$ cat src/rtl/fetch_cache.sv
// Direct-mapped write-through instruction cache between fetch and slowmem.
// Hits answer in the request cycle; misses run one strobe/mfc read transaction.
module fetch_cache #(
    parameter int          INDEXBITS = 3,
    parameter logic [15:0] NOPWORD   = 16'hc000
) (
    input  logic        clk,
    input  logic        reset,
    input  logic        fetch_req,
    input  logic [15:0] fetch_addr,
    output logic        fetch_ready,
    output logic [15:0] fetch_data,
    input  logic        st_req,
    input  logic [15:0] st_addr,
    input  logic [15:0] st_data,
    output logic        st_ack,
    output logic        busy,
    output logic [15:0] mem_addr,
    output logic [15:0] mem_wdata,
    output logic        mem_rnotw,
    output logic        mem_strobe,
    input  logic        mem_mfc,
    input  logic [15:0] mem_rdata
);

    localparam int LINES = 1 << INDEXBITS;
    localparam int TAGW  = 16 - INDEXBITS;

    typedef enum logic [1:0] {
        IDLE,
        MISS_REQ,
        MISS_WAIT
    } state_t;

    state_t            state;
    logic [LINES-1:0]  valid;
    logic [TAGW-1:0]   tags  [LINES];
    logic [15:0]       words [LINES];
    logic [15:0]       miss_addr;

    logic [INDEXBITS-1:0] f_idx, s_idx, m_idx;
    logic [TAGW-1:0]      f_tag, s_tag, m_tag;
    logic                 hit, st_go, st_hit, fill;

    assign f_idx = fetch_addr[INDEXBITS-1:0];
    assign f_tag = fetch_addr[15:INDEXBITS];
    assign s_idx = st_addr[INDEXBITS-1:0];
    assign s_tag = st_addr[15:INDEXBITS];
    assign m_idx = miss_addr[INDEXBITS-1:0];
    assign m_tag = miss_addr[15:INDEXBITS];

    assign hit = fetch_req && (state == IDLE) && valid[f_idx]
              && (tags[f_idx] == f_tag) && !st_req;

    // The bus is owned by the read strobe only in MISS_REQ.
    assign st_go  = st_req && (state != MISS_REQ);
    assign st_hit = st_go && valid[s_idx] && (tags[s_idx] == s_tag);
    assign fill   = (state == MISS_WAIT) && mem_mfc;

    always_comb begin
        fetch_ready = hit;
        fetch_data  = hit ? words[f_idx] : NOPWORD;
        st_ack      = st_go;
        busy        = (state != IDLE);
        mem_strobe  = (state == MISS_REQ) || st_go;
        mem_rnotw   = !st_go;
        mem_addr    = st_go ? st_addr : miss_addr;
        mem_wdata   = st_data;
    end

    always_ff @(posedge clk or negedge reset) begin
        if (!reset) begin
            state     <= IDLE;
            valid     <= '0;
            miss_addr <= '0;
        end else begin
            case (state)
                IDLE: begin
                    if (fetch_req && !hit && !st_req) begin
                        state     <= MISS_REQ;
                        miss_addr <= fetch_addr;
                    end
                end
                MISS_REQ: state <= MISS_WAIT;
                MISS_WAIT: begin
                    if (mem_mfc) begin
                        state        <= IDLE;
                        valid[m_idx] <= 1'b1;
                    end
                end
                default: state <= IDLE;
            endcase
        end
    end

    // Fill is written last so it wins over a same-edge store to the line.
    always_ff @(posedge clk) begin
        if (st_hit) begin
            words[s_idx] <= st_data;
        end
        if (fill) begin
            words[m_idx] <= mem_rdata;
            tags[m_idx]  <= m_tag;
        end
    end

endmodule

$ cat config.mk
export PLATFORM = asap7
export DESIGN_NAME = fetch_cache
export DESIGN_NICKNAME = d
export VERILOG_FILES = /design/src/rtl/fetch_cache.sv
export SDC_FILE = /design/constraint.sdc
export NUM_CORES = 1
export LEC_CHECK = 0
export BUFFER_PORTS_ARGS = -buffer_cell BUFx2_ASAP7_75t_R
export CAP_MARGIN = 20
export CELL_PAD_IN_SITES_DETAIL_PLACEMENT = 0
export CELL_PAD_IN_SITES_GLOBAL_PLACEMENT = 1
export CORE_MARGIN = 0.5
export CORE_UTILIZATION = 53
export CORNER = BC
export CTS_BUF_LIST = BUFx2_ASAP7_75t_R
export CTS_CLUSTER_SIZE = 20
export DETAILED_ROUTE_END_ITERATION = 10
export PLACE_DENSITY_LB_ADDON = 0.1
export SYNTH_ARGS = -nofsm -noshare
export SYNTH_HDL_FRONTEND = slang
export SYNTH_SLANG_ARGS = --single-unit
$ cat constraint.sdc
# times in ps, capacitances in fF
create_clock -name clk -period 430 [get_ports clk]
set_input_delay 43 -clock clk [delete_from_list [all_inputs] [get_ports clk]]
set_output_delay 43 -clock clk [all_outputs]
set_load 1 [all_outputs]
---- After elaboration in Yosys (flattened, before gate mapping) ----
Memories as Yosys holds them, arrays and structs flattened.
Index checks and enable logic that the tools add are counted.
word-level totals
  register bits after elaboration ......... 26
  RAM bits ................................ 232
  input port bits ......................... 69
  word-level logic and storage cells ...... 52
  memories kept ........................... 2
memories
  name   words  width  rd ports  clocked after memory_dff  wr ports  line  RTL
  words  8      16     1         0                         2         38    logic [15:0] words [LINES];
  tags   8      13     2         0                         1         37    logic [TAGW-1:0] tags [LINES];
cells by class
  $lt $le $gt $ge ......................... 4
  equal/unequal tests ..................... 7
  multiplexer cells ....................... 15
  bitwise gates (word level) .............. 1
  reductions and logical operators ........ 20
operator list
  cell                  count
  $mux W16              2
  $eq A13 B13 Y1        2
  $lt A3 B4 Y1 const B  3
  $logic_and A1 B1 Y1   11
  $or A8 B8 Y8          1
  $mux W1               7
  $bmux W1 S3           2
  $pmux W2 S3           1
  $reduce_and A2 Y1     3
  $mux W2               2
  $ne A2 B1 Y1 const B  2
  $demux W1 S3          1
  $ge A3 B1 Y1 const B  1
  $logic_not A1 Y1      3
  $eq A2 B1 Y1 const B  1
  $eq A2 B2 Y1 const B  1
  $logic_not A2 Y1      1
  $ne A2 B2 Y1 const B  1
  $reduce_bool A2 Y1    1
  $logic_or A1 B1 Y1    1

---- Logic depth before layout (Yosys ltp) ----
Gate-level depths: netlist of the first run.
  depth in word-level cells ............... 10
  mapped depth ............................ 13
  depth with buffers taken out ............ 8

---- Worst setup path after synthesis of the first run ----
No wires, ideal clock.
  kind .................................... input port to output port
  start ................................... input port fetch_addr[0]
  end ..................................... output port fetch_data[10]
  arrival ................................. 286.9 ps
  data required time ...................... 387.0 ps
  slack ................................... 100.1 ps
  stages .................................. 12
  buffers on the path ..................... 4
  path through ............................ BUFx3 > INVx1 > BUFx3 > OA211x2 > OR3x1 > NAND2x1 > XOR2x2 > AND5x1 > AND4x1 > BUFx2 > BUFx3 > AND3x1
between the ends
  word-level cells in the longest chain between the ends .. 6
RTL lines
  element                                                 line  RTL
  start, declared                                         10    input logic [15:0] fetch_addr,
  branches (longest 3 deep; another with $mem_v2 Z8 W13)  --
  $logic_and A1 B1 Y1 * (2 in series)                     53    && (tags[f_idx] == f_tag) && !st_req;
  named net fetch_ready                                   11    output logic fetch_ready,
  $mux W16 *                                              62    fetch_data = hit ? words[f_idx] : NOPWORD;
  end, declared                                           12    output logic [15:0] fetch_data,
Mark *: on every way through the listed nets, which the timed path passes. The select of a mux whose other input is x is not followed.

==> results.json, run 1 <==
{
  "outcome": "completed",
  "cts_root_buffer": "BUFx2",
  "drtAntennaViolNets": 0,
  "rsz0062_at_grt": "false",
  "grt_use_total": 0.166,
  "required_ps": 387,
  "synth-async-reset-ratio": 0.101,
  "p_leak_nw": 156,
  "cts_made_buffers": 47,
  "fin_crit_sh": 0.938,
  "r2r_end": "words[7][14]",
  "nFillCells": 2548,
  "core_area_um2": 455,
  "yosys_warnings": 1,
  "max_cap_violations": 0,
  "final-setup-viol-count": 0,
  "die_x_um": 22.4,
  "final.min_clock_period_ps": 404,
  "path_max_fanout": 17,
  "yosysMostFrequentCell": "OA211x2",
  "p_total_mw": 4.18,
  "worst_slew_pin_slew_ps": 232,
  "die_h_um": 22.4,
  "drv_slew": 0,
  "wl_um": 7120,
  "drt_first_iter_violations": 589,
  "via_per_inst": 8.64,
  "r2r_start": "state[0]",
  "netlist_top_cells_count": "OA211x2 (265), NAND2x1 (244), DFFHQNx1 (232)",
  "avgSynthCellArea_um2": 0.118,
  "fin_tns_setup_ps": 0,
  "maxSlewHeadroom": 0.275,
  "hold_viol": 0,
  "place_congestion": 0.613,
  "cts_tree": "built",
  "powerDensity_nw_per_um2": 16500,
  "clock_latency_ps": 78,
  "antennaDiodeCount": 0,
  "initial_core_util": 0.532,
  "cts_resized": 0,
  "cp-start-kind": "flip-flop",
  "io_pins": 122,
  "skew_ps": 7.61,
  "ys_ff_latch": 258,
  "synth_area_um2": 242,
  "worstHoldEndpoint": "words[7][0]",
  "hold_path.startpoint": "mem_rdata[0]",
  "dieArea_um2": 501,
  "area_delta_synth_final_pct": 4.71,
  "clk_path_buf_depth": 3,
  "drc": 0,
  "worstSetupPathType": "flip-flop to output port",
  "r2r.worst_path.cells": 6,
  "firstDrtPassIters": 4,
  "min-delay-path-class": "input port to flip-flop",
  "crit_path_end_kind": "output port",
  "grt-ovfl-total": 0,
  "synth_ff_type": "DFFHQNx1",
  "ff_latch_area_um2": 77.5,
  "holdPathStages": 4,
  "grt_pass1_wl_um": 10200,
  "synth.area.top_cells": "DFFHQNx1 (28%), OA211x2 (13%), NAND2x1 (8.8%)",
  "drt-wirelength-per-cell_um": 3.05,
  "multiInputGateArea_um2": 137,
  "cp.arrival_ps": 361,
  "worstSetupStartpoint": "tags[3][11]",
  "placementRows": 79,
  "grt_pass1_vias": 17218,
  "cts_sinks": 258,
  "vdd_ir_drop_max_mv": 5.98,
  "clkSlewWorstSetupHoldPaths_ps": 19,
  "dp_hpwl_um": 4420,
  "r2r_slack_ps": 71,
  "h-tree-depth": 2,
  "synth_top_cell_area_share": 0.279,
  "synth_seq_area_share": 0.320,
  "netlist_instances": 2059,
  "vias": 20197,
  "nets": 2211,
  "drive_gt1_frac": 0.380,
  "port_buffers": 121,
  "fmax_mhz": 2480,
  "grt_max_degree": 129,
  "post-synth-top-area-cell": "DFFHQNx1",
  "ys_types": 45
}
what timing repair did:
item	in CTS	in global routing
setup buffers	0	0
hold endpoints to repair	40	100
hold buffers	30	21
state kept, by name, indices dropped and copies added, names as in the netlist:
name and flops:
valid 8, words 128, miss_addr 16, state 2, tags 104
layout by cell type, fill, tap and decap left out, types with 2 or more instances in the layout:
cell type    netlist  routed
OR5x1             11      10
XNOR2x2            4       4
DFFASRHQNx1       26      26
BUFx3             26      36
OR4x1              4       4
NOR2x1            27      27
OA21x2            42      42
DFFHQNx1         232     232
AO21x2            80      80
INVx2              1       8
OR2x2              8       8
OAI22x1           18      18
NAND2x1          244     244
AO32x1             2       2
OR3x1             79      79
AO22x1             4       4
INVx1            207     209
AO21x1           217     217
BUFx6f            21      13
TIEHIx1            1      26
AOI21x1           79      79
AO33x2             9       9
AND3x1           142     142
AOI211x1           4       4
OAI21x1           19      19
BUFx2            158     248
AND4x1             4       4
OA211x2          265     265
XOR2x2             7       7
AND2x2            98      98
stage by stage:
stage	instances	hold WS [ps]	setup WS, ps	utilization	cell area (um^2)
2_1_floorplan	2084	26.1	100	-	243
3_3_place_gp	2200	36.0	28.7	0.536	244
3_5_place_dp	2200	36.3	26.4	0.536	244
4_1_cts	2317	0.0250	25.6	0.554	252
5_1_grt	2338	0.631	9.99	0.558	254
6_report	2338	8.64	26.5	0.558	254
cell type report:
| type | count | share of cell area |
|---|---|---|
| Multi-Input combinational cell | 1379 | 0.542 |
| Tie cell | 26 | 0.00448 |
| Clock buffer | 77 | 0.0221 |
| Inverter | 209 | 0.0363 |
| Timing Repair Buffer | 221 | 0.0694 |
| Clock inverter | 10 | 0.00224 |
| Tap cell | 158 | 0.0182 |
| Sequential cell | 258 | 0.306 |
power by group:
part	switching (mW)	internal [mW]	total, mW	leakage, nW
clock	0.362	0.238	0.601	3.66
sequential	0.347	1.65	2.00	38.3
combinational	0.650	0.935	1.59	114
worst max path at each step:
stage | to | cells after the start
after floorplan | fetch_data[10] | 12
after global placement | words[6][14] | 10
after detailed placement | words[6][14] | 10
after CTS | fetch_data[5] | 10
after global routing | fetch_data[5] | 10
final | fetch_data[5] | 10
metal layers:
metal / wire length [um] / up-vias / GRT usage / share of wire
M1: - / 7289 / - / -
M2: 2460 / 11284 / 0.379 / 0.35
M3: 3670 / 1444 / 0.356 / 0.51
M4: 783 / 180 / 0.0295 / 0.11
M5: 205 / 0 / 0.0371 / 0.029
M6: 0 / 0 / 0 / 0
M7: 0 / - / 0 / 0
worst max-delay path, stage by stage, from the launching register on:
cell      delay [ps]
DFFHQNx1          50
NAND2x1            8
OA211x2           29
OR3x1             22
NAND2x1           18
XOR2x2            29
AND5x1            25
AND4x1            22
BUFx3             22
AND3x1            27
BUFx2             16
cell families (layout without fill, tap and decap cells):
| kind of cell | Yosys count | count (layout) | share of synthesized area |
|---|---|---|---|
| AOI/OAI and AO/OA | 746 | 746 | 0.332 |
| xor gates and xnor gates | 11 | 11 | 0.00728 |
| buffers and inverters | 421 | 517 | 0.113 |
| DFF | 258 | 258 | 0.320 |
| other | 1 | 26 | 0.000181 |
| and+or+nand+nor | 622 | 622 | 0.228 |
(Power assumes the default switching activity.)
==> inputs of run 2 (changes only) <==
--- a/config.mk
+++ b/config.mk
@@ -9,7 +9,6 @@
 export CAP_MARGIN = 20
 export CELL_PAD_IN_SITES_DETAIL_PLACEMENT = 0
 export CELL_PAD_IN_SITES_GLOBAL_PLACEMENT = 1
-export CORE_MARGIN = 0.5
 export CORE_UTILIZATION = 53
 export CORNER = BC
 export CTS_BUF_LIST = BUFx2_ASAP7_75t_R
==> constraint.sdc (replaced) <==
# times in ps, capacitances in fF
create_clock -name clk -period 430 [get_ports clk]
set_input_delay 21.5 -clock clk [delete_from_list [all_inputs] [get_ports clk]]
set_output_delay 21.5 -clock clk [all_outputs]
set_load 1 [all_outputs]
==> run 2 against run 1 <==
  * Non-clock buffer count rose by 113
  * Final area rose by 3.0%
  * Largest cell class unchanged
  * Critical endpoint is now fetch_data[11]
  * Clock power fell by 2%
  * Power rose by 0.72%
==> results.json, run 2 (same netlist as run 1, synthesis figures left out) <==
{
  "clkSlewWorstSetupHoldPaths_ps": 19,
  "final_util": 0.582,
  "final.min_clock_period_ps": 397,
  "grt_use_total": 0.152,
  "cts_tree": "built",
  "h-tree-depth": 2,
  "grt_pass1_wl_um": 10400,
  "worstSetupPathType": "input port to output port",
  "min-delay-path-class": "input port to flip-flop",
  "powerDensity_nw_per_um2": 16100,
  "top_register": "words",
  "fmax_mhz": 2520,
  "io_pins": 122,
  "maxSlewHeadroom": 0.418,
  "initial_core_util": 0.539,
  "clk_path_buf_depth": 3,
  "crit_path_end_kind": "output port",
  "die_x_um": 23.4,
  "skew_ps": 7.97,
  "drive_gt1_frac": 0.410,
  "cts_sinks": 258,
  "nets": 2324,
  "hold_viol": 0,
  "nFillCells": 2527,
  "firstDrtPassIters": 4,
  "die_h_um": 23.4,
  "p_leak_nw": 161,
  "antennaDiodeCount": 0,
  "dp_hpwl_um": 4460,
  "path_max_fanout": 78,
  "grt-ovfl-total": 0,
  "port_buffers": 121,
  "drt-wirelength-per-cell_um": 2.91,
  "via_per_inst": 8.32,
  "core_area_um2": 449,
  "instances_no_fill": 2444,
  "largest_register_ffs": 128,
  "required_ps": 409,
  "dieArea_um2": 547,
  "fin_crit_sh": 0.923,
  "drc": 0,
  "cts_made_buffers": 47,
  "cp.arrival_ps": 376,
  "vias": 20330,
  "fin_tns_setup_ps": 0,
  "drtAntennaViolNets": 0,
  "rsz0062_at_grt": "false",
  "design_area_um2": 261,
  "clock_latency_ps": 78,
  "max_cap_violations": 0,
  "drt_first_iter_violations": 562,
  "multiInputGateArea_um2": 137,
  "layout_common_cells": "BUFx2 (360), OA211x2 (265), NAND2x1 (244), DFFHQNx1 (232), AO21x1 (217)",
  "dp_cells": 2198,
  "place_congestion": 0.585,
  "ff_latch_area_um2": 77.5,
  "worst_slew_pin_slew_ps": 186,
  "drv_slew": 0,
  "area_delta_synth_final_pct": 7.84,
  "post_dp_cell_area_um2": 243,
  "wl_um": 7120,
  "vdd_ir_drop_max_mv": 4.47,
  "grt_max_degree": 89,
  "reg_top3": "words x128, tags x104, miss_addr x16",
  "cts_root_buffer": "BUFx2",
  "placementRows": 78,
  "final-setup-viol-count": 0,
  "cp-start-kind": "input port",
  "outcome": "completed",
  "final_common_cell": "BUFx2",
  "grt_pass1_vias": 17777
}
-- run 2: cell type report --
class,instances,area share
well taps,156,0.0174
multi-input cells,1379,0.526
clock inverters,6,0.00128
clock buffers,76,0.0212
tie cells,26,0.00435
flip-flops and latches,258,0.297
repair buffers,334,0.0978
inverters,209,0.0353
-- run 2: critical path: stages --
cell and delay, ps:
BUFx4 19, BUFx6f 30, OA211x2 62, OR3x1 28, AOI21x1 14, OR2x2 17, AND5x1 30, AND4x1 22
BUFx3 23, AND3x1 31, BUFx2 17
-- run 2: routing by layer --
layer	global-route usage	vias up	wire length, um
M2	0.338	11128	2430
M5	0.0352	2	229
M3	0.329	1495	3640
M4	0.0300	193	817
M6	0	2	0
M1	-	7510	-
M7	0.000711	-	2
-- run 2: through the flow --
stage	hold slack, ps	power (mW)	worst slack (ps)
after floorplan	4.60	3.41	140
after global placement	35.9	3.58	40.5
after detailed placement	36.2	3.59	41.7
after CTS	0.0147	4.20	34.6
after global routing	0.495	4.33	19.7
final	6.22	4.21	32.9
-- run 2: final timing paths --
kind,start,endpoint,slack [ps],cells past startpoint
max in group asynchronous,reset,miss_addr[1],391,6
min,st_data[15],words[0][15],6,5
min reg2reg,tags[0][2],tags[0][2],36,1
min in group asynchronous,reset,miss_addr[12],16,6
max reg2reg,tags[7][3],words[7][3],67,9
max,fetch_addr[0],fetch_data[11],33,11
-- run 2: report_power, final --
group / total (mW) / internal (mW) / switching (mW) / leakage, nW
combinational: 1.63 / 0.964 / 0.662 / 119
clock: 0.588 / 0.232 / 0.356 / 3.48
sequential: 2.00 / 1.65 / 0.348 / 38.3
total: 4.21 / 2.85 / 1.37 / 161
-- run 2: timing repair --
action | CTS | global route
gates resized for setup | 0 | 0
hold endpoints to repair | 171 | 24
setup buffers | 0 | 0
hold buffers | 155 | 9
==> inputs of run 3 (changes only) <==
==> config.mk (replaced) <==
export PLATFORM = asap7
export DESIGN_NAME = fetch_cache
export DESIGN_NICKNAME = d
export VERILOG_FILES = /design/src/rtl/fetch_cache.sv
export SDC_FILE = /design/constraint.sdc
export NUM_CORES = 1
export LEC_CHECK = 0
export BUFFER_PORTS_ARGS = -buffer_cell BUFx2_ASAP7_75t_R
export CAP_MARGIN = 20
export CORE_UTILIZATION = 65
export CORNER = BC
export CTS_BUF_LIST = BUFx2_ASAP7_75t_R
export CTS_CLUSTER_SIZE = 20
export DETAILED_ROUTE_END_ITERATION = 10
export PLACE_DENSITY = 0.87
export SYNTH_ARGS = -nofsm -noshare
export SYNTH_HDL_FRONTEND = slang
export SYNTH_SLANG_ARGS = --single-unit
==> run 3 against run 2 <==
  * The flow now finishes with violations (max-slew violations)
  * Hold slack lost 2.4 ps
  * Final area shrank 2.0%
  * Flip-flop and latch count is the same
  * Sequential power is essentially flat
  * Power shrank 1.6%
  * Register-to-register slack lost 22 ps
  * Largest cell class unchanged
==> results.json, run 3 (same netlist as run 1, synthesis figures left out) <==
{
  "grt_max_degree": 129,
  "die_h_um": 21.3,
  "cts_sinks": 258,
  "wl_um": 6540,
  "hold_viol": 0,
  "m3_length_um": 3360,
  "vdd_ir_drop_max_mv": 4.05,
  "p_switching_mw": 1.34,
  "cts_resized": 0,
  "dieArea_um2": 454,
  "nFillCells": 1934,
  "drt-wirelength-per-cell_um": 2.77,
  "final-setup-viol-count": 0,
  "placementRows": 71,
  "grt_use_total": 0.168,
  "reg_top3": "words x128, tags x104, miss_addr x16",
  "crit_path_end_kind": "output port",
  "swShare": 0.323,
  "clkPwrFrac": 0.129,
  "max_cap_violations": 0,
  "worstSetupPathType": "input port to output port",
  "drt_first_iter_violations": 519,
  "rsz0062_at_grt": "false",
  "cts_setup_buffers": 0,
  "fin_tns_setup_ps": 0,
  "port_buffers": 121,
  "firstDrtPassIters": 5,
  "min-delay-path-class": "input port to flip-flop",
  "final_util": 0.693,
  "initial_core_util": 0.656,
  "violations": "max-slew violations",
  "nets": 2269,
  "outcome": "complete, but fails checks",
  "clk_path_buf_depth": 3,
  "seqPwrFrac": 0.482,
  "clkSlewWorstSetupHoldPaths_ps": 19,
  "layout_common_cells": "BUFx2 (301), OA211x2 (265), NAND2x1 (244), DFFHQNx1 (232), AO21x1 (217)",
  "via_per_inst": 8.72,
  "dp_hpwl_um": 4180,
  "worst_slew_pin_slew_ps": 370,
  "fin_crit_sh": 0.919,
  "clock_latency_ps": 73,
  "cp.arrival_ps": 374,
  "p_leak_nw": 157,
  "p_total_mw": 4.14,
  "die_x_um": 21.3,
  "fmax_mhz": 2530,
  "antennaDiodeCount": 0,
  "p_int_mw": 2.80,
  "place_congestion": 0.621,
  "drtAntennaViolNets": 0,
  "final.min_clock_period_ps": 395,
  "holdBufCountCts": 107,
  "grt_pass1_wl_um": 9700,
  "required_ps": 409,
  "cts_root_buffer": "BUFx2",
  "top_register": "words",
  "core_area_um2": 370,
  "drv_slew": 74,
  "holdPathStages": 4,
  "path_max_fanout": 28,
  "drc": 0,
  "largest_register_ffs": 128,
  "h-tree-depth": 2,
  "cp-start-kind": "input port",
  "m4_length_um": 1020,
  "vias": 20610,
  "cts_made_buffers": 45,
  "dp_cells": 2181,
  "wl_m2_um": 1880,
  "powerDensity_nw_per_um2": 16200,
  "grt_pass1_vias": 18048,
  "final_common_cell": "BUFx2",
  "r2r.worst_path.cells": 7,
  "drive_gt1_frac": 0.392,
  "skew_ps": 7.69,
  "instances_no_fill": 2364,
  "hold_ws_ps": 3.79,
  "io_pins": 122,
  "cts_tree": "built",
  "p_comb_frac": 0.388,
  "maxSlewHeadroom": -0.156,
  "area_delta_synth_final_pct": 5.66,
  "grt-ovfl-total": 0
}
==> run 3: changes by cell type in the layout (fill, tap and decap cells not counted), sizes merged <==
cell	previous run	this run
INV	215	211
BUF	410	348
==> run 3: worst max-delay path: stages <==
cell and delay, ps:
BUFx2 35, INVx1 29, BUFx3 31, OA211x2 43, OR3x1 24, NAND2x1 16, XNOR2x2 24, AND3x1 20
AND4x1 59, AND3x1 31, BUFx2 15
==> run 3: final timing paths <==
path                          startpoint       endpoint  slack, ps
setup / recovery           fetch_addr[1]  fetch_data[9]         35
min in group asynchronous          reset   miss_addr[5]          7
max in group asynchronous          reset   miss_addr[7]        401
setup reg to reg                state[0]    words[6][8]         45
hold / removal                st_data[8]    words[3][8]          4
hold reg to reg              tags[0][11]    tags[0][11]         36
==> run 3: layer usage <==
layer / vias up / GRT usage / part of all wire
M7: - / 0 / 0
M6: 0 / 0 / 0
M5: 0 / 0.0464 / 0.044
M4: 275 / 0.0376 / 0.16
M3: 2059 / 0.372 / 0.51
M2: 10887 / 0.355 / 0.29
M1: 7389 / - / -
==> run 3: cell type report <==
type	instances	area (um^2)	share of cell area
multi-input combinational	1379	137	0.537
sequential	258	77.5	0.303
timing repair buffer	281	21.6	0.0844
inverter	209	9.21	0.0360
clock buffer	67	4.88	0.0191
tap	142	4.14	0.0162
tie	26	1.14	0.00444
clock inverter	2	0.102	0.000399
==> run 3: power by group through the flow <==
stage / Clock [mW] / Combinational [mW] / Sequential (mW)
detailed placement: 0 / 1.55 / 2.04
global placement: 0 / 1.53 / 2.03
finish: 0.536 / 1.61 / 2.00
CTS: 0.528 / 1.58 / 2.00
floorplan: 0 / 1.45 / 1.96
global route: 0.558 / 1.66 / 2.02
==> run 3: per-stage QoR <==
step	instance area (um^2)	worst slack, ps
after floorplan	243	140
final	256	34.6
after global placement	243	55.5
after CTS	255	43.5
after detailed placement	243	50.6
after global routing	256	27.1
